**config.mk**
```make
export PLATFORM = asap7
export DESIGN_NAME = uart_rx
export DESIGN_NICKNAME = d
export VERILOG_FILES = /design/src/rtl/uart_pkg.sv /design/src/rtl/sync_2ff.sv /design/src/rtl/uart_rx.sv
export SDC_FILE = /design/constraint.sdc
export NUM_CORES = 1
export LEC_CHECK = 0
export CORE_UTILIZATION = 45
export CORNER = TC
export DETAILED_ROUTE_END_ITERATION = 10
export DONT_BUFFER_PORTS = 1
export SLEW_MARGIN = 15
export SYNTH_ARGS = -nofsm -noshare
export SYNTH_HDL_FRONTEND = slang
export SYNTH_SLANG_ARGS = --single-unit
```
**constraint.sdc**
```tcl
# times in ps, capacitances in fF
create_clock -name i_clk -period 314 [get_ports i_clk]
set_input_delay 47.1 -clock i_clk [delete_from_list [all_inputs] [get_ports i_clk]]
set_output_delay 47.1 -clock i_clk [all_outputs]
set_load 1 [all_outputs]
```
**src/rtl/uart_pkg.sv**
```systemverilog
// uart_pkg: shared UART state encodings and default bit timing.
// Used by both the UART transmitter and receiver.
package uart_pkg;

  localparam int DIV_WID_DEF = 7;
  localparam int DIV_CNT_DEF = 86;

  typedef enum logic [2:0] {
    IDLE,
    START,
    DATA,
    STOP,
    BRK
  } uart_state_e;

endpackage

```
**src/rtl/sync_2ff.sv**
```systemverilog
// sync_2ff: 1-bit two-flop synchroniser, resets to 1.
// Suitable for any idle-high asynchronous input.
module sync_2ff (
  input  logic clk,
  input  logic rst,
  input  logic d,
  output logic q
);

  logic meta;

  // two-stage capture of the asynchronous input
  always_ff @(posedge clk) begin
    if (rst) begin
      meta <= 1'b1;
      q    <= 1'b1;
    end else begin
      meta <= d;
      q    <= meta;
    end
  end

endmodule

```
**src/rtl/uart_rx.sv**
```systemverilog
// uart_rx: 8N1 UART receiver, LSB first, mid-bit sampling.
// Emits a one-cycle valid strobe per good byte, or a framing-error strobe.
module uart_rx
  import uart_pkg::*;
#(
  parameter int DIV_WID = DIV_WID_DEF,
  parameter int DIV_CNT = DIV_CNT_DEF
) (
  input  logic       i_clk,
  input  logic       i_rst,
  input  logic       i_uart_mosi,
  output logic [7:0] o_rxdata,
  output logic       o_rxvalid,
  output logic       o_frame_err,
  output logic       o_busy
);

  localparam logic [DIV_WID-1:0] RELOAD = DIV_WID'(DIV_CNT);
  localparam logic [DIV_WID-1:0] HALF   = DIV_WID'(DIV_CNT / 2);

  uart_state_e        state, state_n;
  logic [DIV_WID-1:0] div, div_n;
  logic [3:0]         bit_cnt, cnt_n;
  logic [7:0]         shreg, sh_n;
  logic [7:0]         data_n;
  logic               valid_n, ferr_n;
  logic               rx_s;
  logic               samp;

  sync_2ff u_sync (
    .clk (i_clk),
    .rst (i_rst),
    .d   (i_uart_mosi),
    .q   (rx_s)
  );

  assign samp   = (div == '0);
  assign o_busy = (state != IDLE);

  // state and datapath registers
  always_ff @(posedge i_clk) begin
    if (i_rst) begin
      state       <= IDLE;
      div         <= '0;
      bit_cnt     <= '0;
      shreg       <= '0;
      o_rxdata    <= '0;
      o_rxvalid   <= 1'b0;
      o_frame_err <= 1'b0;
    end else begin
      state       <= state_n;
      div         <= div_n;
      bit_cnt     <= cnt_n;
      shreg       <= sh_n;
      o_rxdata    <= data_n;
      o_rxvalid   <= valid_n;
      o_frame_err <= ferr_n;
    end
  end

  // next-state, bit timing and shift logic
  always_comb begin
    state_n = state;
    div_n   = div;
    cnt_n   = bit_cnt;
    sh_n    = shreg;
    data_n  = o_rxdata;
    valid_n = 1'b0;
    ferr_n  = 1'b0;
    unique case (state)
      IDLE: begin
        div_n = '0;
        if (!rx_s) begin
          state_n = START;
          div_n   = HALF;
        end
      end
      START: begin
        div_n = div - 1'b1;
        if (samp) begin
          if (!rx_s) begin
            state_n = DATA;
            div_n   = RELOAD;
            cnt_n   = 4'd0;
          end else begin
            state_n = IDLE;
            div_n   = '0;
          end
        end
      end
      DATA: begin
        div_n = div - 1'b1;
        if (samp) begin
          sh_n  = {rx_s, shreg[7:1]};
          cnt_n = bit_cnt + 4'd1;
          div_n = RELOAD;
          if (bit_cnt == 4'd7) state_n = STOP;
        end
      end
      STOP: begin
        div_n = div - 1'b1;
        if (samp) begin
          div_n = '0;
          if (rx_s) begin
            data_n  = shreg;
            valid_n = 1'b1;
            state_n = IDLE;
          end else begin
            ferr_n  = 1'b1;
            state_n = BRK;
          end
        end
      end
      BRK: begin
        div_n = '0;
        if (rx_s) state_n = IDLE;
      end
      default: begin
        state_n = IDLE;
        div_n   = '0;
      end
    endcase
  end

endmodule

```
==> impl_metrics.yaml, run 1 <==
outcome:
  status: "completed"
floorplanning:
  die_area_um2: 82.2
  die_h_um: 9.07
  core_um2: 47.4
  rows: 25
  initial_core_util_pct: 47.4
  die_w_um: 9.07
  pin_count: 14
sta:
  fin_crit_ps: 288
  hold_violations: 0
  fin_crit_sh_pct: 91.7
  worstMarginPinSlew_ps: 97.7
  finalSetupTns_ps: 0
  slew-limit-headroom_pct: 69.5
  skew_ps: 4.29
  drv_slew: 0
  max_freq_mhz: 3470
  setup_viol: 0
  rsz0062_at_grt: "no"
global_routing:
  grt_pass1_wl_um: 534
  grt_max_degree: 24
  grt_pass1_vias: 1250
  grt_use_total_pct: 5.22
  grt.overflow.total: 0
routing:
  via_count: 1345
  drt_pre_antenna_iters: 3
  ant_nets: 0
  drc_errors: 0
  dr_wl_m4_um: 28
  via_per_inst: 5.95
  wl_m2_um: 135
  drt-total-wl_um: 316
  post_drt_wl_per_cell_um: 1.40
  route.m3.wl_um: 147
  drt_iter0_drc: 34
clock_tree:
  cts_setup_buffers: 0
  clkLatencyLatePin_ps: 51
  cts_sinks: 34
  cts_root_buf: "BUFx2"
  cts_tree: "done"
  cts.clk_slew.worst_paths_ps: 30
  h-tree-depth: 2
  cts_buffers: 5
  clock_path_buffers: 2
  hold_buffers: 2
  cts_resized: 0
place:
  place_congestion: 0.511
  io_buffer_count: 0
  place_area_um2: 23.6
  dp_hpwl_um: 245
synthesis:
  synth_warnings: 1
  synth.cells.most_frequent: "34 x DFFHQNx1, 23 x INVx1, 22 x NAND2x1"
  synth_fp_nets: 171
  ys_ff_latch: 34
  ys_async_sr_fraction_pct: 0
  synth_top_area_share_pct: 44.1
  synth.distinct_cells: 27
  synth_sequential_area_ratio_pct: 44.1
  syn_inst: 168
  synthFlopType: "DFFHQNx1"
  avgSynthCellArea_um2: 0.134
  yosys-top-cells-area: "DFFHQNx1 44%, OA211x2 9.9%, NAND2x1 8.6%, INVx1 4.5%, OA21x2 3.6%"
  yosysMostFrequentCell: "DFFHQNx1"
  synth_top_cell_by_area: "DFFHQNx1"
  synth_area_um2: 22.5
pwr:
  p_leak_nw: 22.7
  powerDensity_nw_per_um2: 9610
  irDropWorstVdd_mv: 1.88
cells_and_area:
  nets: 178
  synthToLayoutAreaGrowth_pct: 8.89
  diodes: 0
  drive_above_1_share_pct: 33.5
  fin_area_um2: 24.5
  num-fill-cells: 265
setup_path:
  r2r_slack_ps: 26
  worstSetupEndpoint: "o_rxdata[5]"
  r2r_start: "div[3]"
  cp.required_ps: 361
  critical_path_class: "flop to flop"
  rr_worst_depth: 6
  critPathLaunchType: "flop"
  crit_slowest_cell: "DFFHQNx1"
  worstPathArrival_ps: 336
  r2r_end: "o_rxdata[5]"
  path_cells: "AND5x2 > AND3x1 > AND4x1 > BUFx3 > NAND2x1 > OA211x2"
  startpoint: "div[3]"
  max_stage_delay_ps: 67
  critPathCaptureType: "flop"
  cp_max_fo: 17
job:
  max-cap-violations: 0
worst_hold_path:
  hold_path_startpoint: "i_rst"
  hold_path.class: "input port to flop"
==> worst min-delay path by stage <==
stage	to	slack, ps	depth (start not counted)
finish	bit_cnt[2]	7	2
global route	bit_cnt[2]	4	2
CTS	bit_cnt[2]	7	2
detailed placement	bit_cnt[2]	43	1
global placement	bit_cnt[2]	42	1
floorplan	bit_cnt[2]	42	1
==> layer usage <==
metal  GRT usage [%]  vias up  share of wire, %
M7                 0        -                 0
M6                 0        0                 0
M5              1.30        0               1.6
M4              2.48        7               8.9
M3              9.82       46                47
M2              11.9      714                43
M1                 -      578                 -
==> final cells by class <==
| type | instances | area, µm² | share of cell area, % |
|---|---|---|---|
| multi-input combinational | 105 | 10.8 | 44.3 |
| timing repair buffer | 6 | 0.496 | 2.03 |
| sequential | 34 | 9.91 | 40.5 |
| clock buffer | 8 | 0.758 | 3.10 |
| inverter | 23 | 1.01 | 4.11 |
| tap | 50 | 1.46 | 5.96 |
==> through the flow <==
step	setup slack [ps]	total power (W)	std cells	utilization [%]	hold slack, ps
floorplan	45.0	0.000158	168	-	41.8
global placement	31.5	0.000160	216	49.7	42.4
detailed placement	28.6	0.000161	216	49.7	42.6
CTS	27.5	0.000236	226	51.6	6.65
global route	21.4	0.000242	226	51.6	4.37
finish	26.0	0.000235	226	51.6	7.24
==> sequential cells by signal, indices dropped and copies added (netlist names) <==
name	count
bit_cnt	4
u_sync.q	1
u_sync.meta	1
o_frame_err	1
o_rxvalid	1
shreg	8
state	3
o_rxdata	8
div	7
==> worst max-delay path: cells and delay by family, from the launching register on <==
| family | cells | cell delay [ps] |
|---|---|---|
| simple gates | 4 | 144 |
| flops | 1 | 67 |
| compound gates | 1 | 36 |
| buf+inv | 1 | 35 |
==> cell families (layout without fill, tap and decap cells) <==
group                  Yosys count  after routing  synth area share, %
AND/OR/NAND/NOR                 60             60                 25.2
AO/OA/AOI/OAI                   41             41                 20.1
flip-flops                      34             34                 44.1
buffers and inverters           29             37                 7.66
XOR/XNOR                         4              4                 2.86
==> power by group <==
part	switching (W)	internal, W	leakage (nW)
Sequential	0.00000216	0.000130	7.46
Combinational	0.0000126	0.0000111	14.4
Clock	0.0000412	0.0000384	0.853
==> cells in the final DEF (no fill, tap or decap), drive strengths merged <==
master and n:
AND4 3, AOI21 3, OAI21 1, OR2 3, BUF 14, INV 23
NOR2 8, XOR2 1, OR4 1, OA21 8, AOI211 1, NAND2 23
DFFHQN 34, NAND3 1, AO32 2, OA211 19, AND3 6, OR3 4
AO21 7, AND2 9, AND5 2, XNOR2 3
(Power assumes the default switching activity.)
==> run 2, diff against run 1 <==
Clock period 314 ps to 295 ps, I/O delays scaled along.
==> impl_metrics.yaml, run 2 (synthesis results as in run 1) <==
setup_path:
  critical_path_class: "flop to flop"
  critPathCaptureType: "flop"
  cp_top_family: "simple AND/OR/NAND/NOR gates"
  worstPathArrival_ps: 320
  crit_slowest_cell: "DFFHQNx1"
  cpMostUsedCell: "AND3x1"
  cp_max_fo: 11
  rr_worst_depth: 6
  r2r_end: "bit_cnt[1]"
  cp.required_ps: 336
  critPathLaunchType: "flop"
  r2r_slack_ps: 15
  cp_num_buf_inv: 1
  path_cells: "AND5x2 > AND3x1 > BUFx3 > AND2x2 > AND3x1 > OA21x2"
  r2r_start: "div[1]"
  max_stage_delay_ps: 70
clock_tree:
  clock_path_buffers: 2
  h-tree-depth: 2
  cts_sinks: 34
  cts.clk_slew.worst_paths_ps: 32
  clkLatencyLatePin_ps: 52
  cts_resized: 0
  cts_buffers: 5
  cts_tree: "done"
  cts_root_buf: "BUFx2"
pwr:
  seqPwrFrac_pct: 54.3
  power_w: 0.000259
  p_sw_share_pct: 23.9
  clkPwrFrac_pct: 36.0
  p_leak_nw: 23.1
  p_switching_w: 0.0000617
  powerDensity_nw_per_um2: 10500
  combPwrFrac_pct: 9.7
  irDropWorstVdd_mv: 2.00
  p_int_w: 0.000197
floorplanning:
  pin_count: 14
  die_h_um: 9.07
  core_um2: 47.4
  die_area_um2: 82.2
  initial_core_util_pct: 47.4
  rows: 25
  die_w_um: 9.07
sta:
  fin_crit_sh_pct: 94.8
  fin_crit_ps: 280
  drv_slew: 0
  max_freq_mhz: 3580
  slew-limit-headroom_pct: 79.8
  skew_ps: 4.37
  setup_viol: 0
  hold_violations: 0
  worstMarginPinSlew_ps: 64.7
  rsz0062_at_grt: "no"
  finalSetupTns_ps: 0
worst_hold_path:
  hold_path.class: "input port to flop"
  hold_path_startpoint: "i_rst"
  min_to: "bit_cnt[2]"
  whs_path_depth: 2
cells_and_area:
  final_common_cell: "DFFHQNx1"
  drive_above_1_share_pct: 33.9
  diodes: 0
  synthToLayoutAreaGrowth_pct: 9.67
  final_util_pct: 52.0
  fin_cells: 227
  reg_top3: "o_rxdata x8, shreg x8, div x7"
  nets: 179
  final_cell_mix: "34 x DFFHQNx1, 23 x INVx1, 22 x NAND2x1"
job:
  max-cap-violations: 0
outcome:
  status: "completed"
global_routing:
  grt_use_total_pct: 5.42
  grt_pass1_wl_um: 549
  grt.overflow.total: 0
  grt_max_degree: 24
  grt_pass1_vias: 1269
place:
  io_buffer_count: 0
  place_congestion: 0.496
  dp_hpwl_um: 242
  dp_cells: 217
routing:
  post_drt_wl_per_cell_um: 1.42
  ant_nets: 0
  drt-total-wl_um: 323
  drt_pre_antenna_iters: 3
  via_count: 1354
  via_per_inst: 5.96
  drc_errors: 0
  drt_iter0_drc: 45
## run 2: cell type report
| class | instances | area [µm²] |
|---|---|---|
| Multi-Input combinational cell | 105 | 10.8 |
| Sequential cell | 34 | 9.91 |
| Inverter | 23 | 1.01 |
| Tap cell | 50 | 1.46 |
| Fill cell | 235 | 22.7 |
| Clock inverter | 1 | 0.0729 |
| Clock buffer | 7 | 0.773 |
| Timing Repair Buffer | 7 | 0.583 |
## run 2: worst max path at each step
| stage | from | endpoint | slack, ps | depth (start not counted) |
|---|---|---|---|---|
| floorplan | div[0] | bit_cnt[1] | 26 | 6 |
| global placement | div[1] | bit_cnt[1] | 21 | 6 |
| detailed placement | div[1] | bit_cnt[1] | 17 | 6 |
| CTS | div[1] | bit_cnt[1] | 17 | 6 |
| global route | div[1] | bit_cnt[1] | 6 | 6 |
| finish | div[1] | bit_cnt[1] | 15 | 6 |
## run 2: stage by stage
stage / area, µm² / setup WS, ps / hold WS [ps]
after floorplan: 22.5 / 26.0 / 39.0
after global placement: 23.6 / 20.7 / 39.6
after detailed placement: 23.6 / 17.3 / 39.8
after CTS: 24.6 / 16.5 / 0.963
after global routing: 24.6 / 6.46 / 2.67
final: 24.6 / 15.4 / 3.49
## run 2: power groups by stage
stage               clock [W]  combinational (W)  sequential (W)
floorplan                   0          0.0000221        0.000146
global placement            0          0.0000242        0.000146
detailed placement          0          0.0000244        0.000147
CTS                 0.0000952          0.0000252        0.000140
global route        0.0000985          0.0000264        0.000141
finish              0.0000930          0.0000251        0.000140
## run 2: routing by layer
layer	wire length, µm	GRT usage (%)
M7	0	0
M6	0	0
M5	7	1.95
M4	27	2.59
M3	148	9.94
M2	139	12.1
## run 2: what timing repair did
item | in CTS | in global routing
hold buffers | 2 | 0
endpoints found under the hold margin | 4 | 0
setup endpoints to repair | 0 | 0
setup buffers | 0 | 0
==> run 3, diff against run 2 <==
Settings changed: CORE_ASPECT_RATIO set to 0.6, HOLD_SLACK_MARGIN set to 15.0.
==> impl_metrics.yaml, run 3 (synthesis results as in run 1) <==
routing:
  via_per_inst: 6.69
  dr_wl_m4_um: 34
  wl_m2_um: 173
  post_drt_wl_per_cell_um: 1.66
  route.m3.wl_um: 144
  drt_pre_antenna_iters: 4
  drt-total-wl_um: 362
  drt_iter0_drc: 97
  drc_errors: 0
  via_count: 1459
  ant_nets: 0
pwr:
  powerDensity_nw_per_um2: 9890
  p_switching_w: 0.0000669
  irDropWorstVdd_mv: 2.62
  p_leak_nw: 23.0
  combPwrFrac_pct: 11.3
  clkPwrFrac_pct: 30.4
  p_int_w: 0.000174
  p_sw_share_pct: 27.8
  seqPwrFrac_pct: 58.3
place:
  place_area_um2: 23.4
  place_congestion: 0.498
  dp_hpwl_um: 261
  dp_cells: 205
  io_buffer_count: 0
job:
  max-cap-violations: 0
clock_tree:
  clock_path_buffers: 2
  h-tree-depth: 2
  cts_sinks: 34
  cts_setup_buffers: 0
  clkLatencyLatePin_ps: 54
  cts.clk_slew.worst_paths_ps: 38
  cts_buffers: 5
  cts_tree: "done"
  cts_root_buf: "BUFx2"
floorplanning:
  rows: 19
  initial_core_util_pct: 48.3
  die_w_um: 11.1
  pin_count: 14
  die_area_um2: 83.1
  core_um2: 46.5
  die_h_um: 7.47
sta:
  fin_crit_sh_pct: 96.9
  rsz0062_at_grt: "no"
  setup_viol: 0
  hold_violations: 0
  slew-limit-headroom_pct: 69.0
  drv_slew: 0
  finalSetupTns_ps: 0
  skew_ps: 5.48
  max_freq_mhz: 3500
  worstMarginPinSlew_ps: 99.3
  fin_crit_ps: 286
worst_hold_path:
  hold_path.class: "input port to flop"
setup_path:
  worstPathArrival_ps: 340
  cp.required_ps: 349
  critical_path_class: "flop to flop"
  critPathCaptureType: "flop"
  critPathLaunchType: "flop"
  cp_max_fo: 17
cells_and_area:
  final_common_cell: "DFFHQNx1"
  final_cell_mix: "34 x DFFHQNx1, 23 x INVx1, 22 x NAND2x1"
  drive_above_1_share_pct: 35.0
  nets: 182
  diodes: 0
  fin_cells: 218
  fin_area_um2: 24.3
  num-fill-cells: 238
  synthToLayoutAreaGrowth_pct: 8.31
  reg_top3: "o_rxdata x8, shreg x8, div x7"
global_routing:
  grt_use_total_pct: 5.87
  grt_pass1_wl_um: 623
  grt.overflow.total: 0
  grt_max_degree: 24
  grt_pass1_vias: 1312
outcome:
  status: "completed"
==> run 3: through the flow <==
step | util [%] | setup slack (ps) | total power [W] | hold WS, ps
2_1_floorplan | - | 26.0 | 0.000168 | 39.0
3_3_place_gp | 50.2 | 17.7 | 0.000172 | 39.7
3_5_place_dp | 50.2 | 12.7 | 0.000172 | 39.7
4_1_cts | 52.1 | 8.42 | 0.000242 | 15.8
5_1_grt | 52.3 | 0.252 | 0.000248 | 19.5
6_report | 52.3 | 9.12 | 0.000241 | 19.7
==> run 3: power groups by stage <==
stage          registers [W]  logic (W)  clock network [W]
6_report            0.000140  0.0000272          0.0000732
5_1_grt             0.000140  0.0000285          0.0000788
4_1_cts             0.000140  0.0000272          0.0000751
3_5_place_dp        0.000146  0.0000258                  0
3_3_place_gp        0.000146  0.0000257                  0
2_1_floorplan       0.000146  0.0000221                  0
==> run 3: path summary, 6_finish.rpt <==
| kind | start | end | slack, ps | cells after the start |
|---|---|---|---|---|
| worst max-delay path | div[3] | o_rxdata[3] | 9 | 6 |
| worst min-delay path | i_rst | u_sync.q | 20 | 3 |
| worst max register to register | div[3] | o_rxdata[3] | 9 | 6 |
| worst min register to register | u_sync.meta | u_sync.q | 46 | 1 |
==> run 3: per-layer routing <==
metal	track usage (%)	part of all wire (%)	up-vias
M2	15.2	48	799
M1	-	-	586
M7	0	0	-
M3	9.23	40	62
M6	0	0	0
M4	2.87	9.4	12
M5	1.77	2.5	0
==> run 3: critical path, cell delays in order (launching register included) <==
cell      delay (ps)
DFFHQNx1          67
AND5x2            51
AND3x1            42
AND4x1            36
BUFx3             37
NAND2x1           14
OA211x2           37
==> run 3: timing repair <==
action | in CTS | in global routing
gates resized for setup | 0 | 0
hold buffers | 4 | 1
hold endpoints to repair | 4 | 1
==> run 3: area by class of cell <==
type | instances | area [µm²] | share of cell area, %
Clock buffer | 5 | 0.365 | 1.50
Inverter | 23 | 1.01 | 4.13
Clock inverter | 3 | 0.248 | 1.02
Sequential cell | 34 | 9.91 | 40.7
Tap cell | 38 | 1.11 | 4.55
Timing Repair Buffer | 10 | 0.860 | 3.54
Multi-Input combinational cell | 105 | 10.8 | 44.5
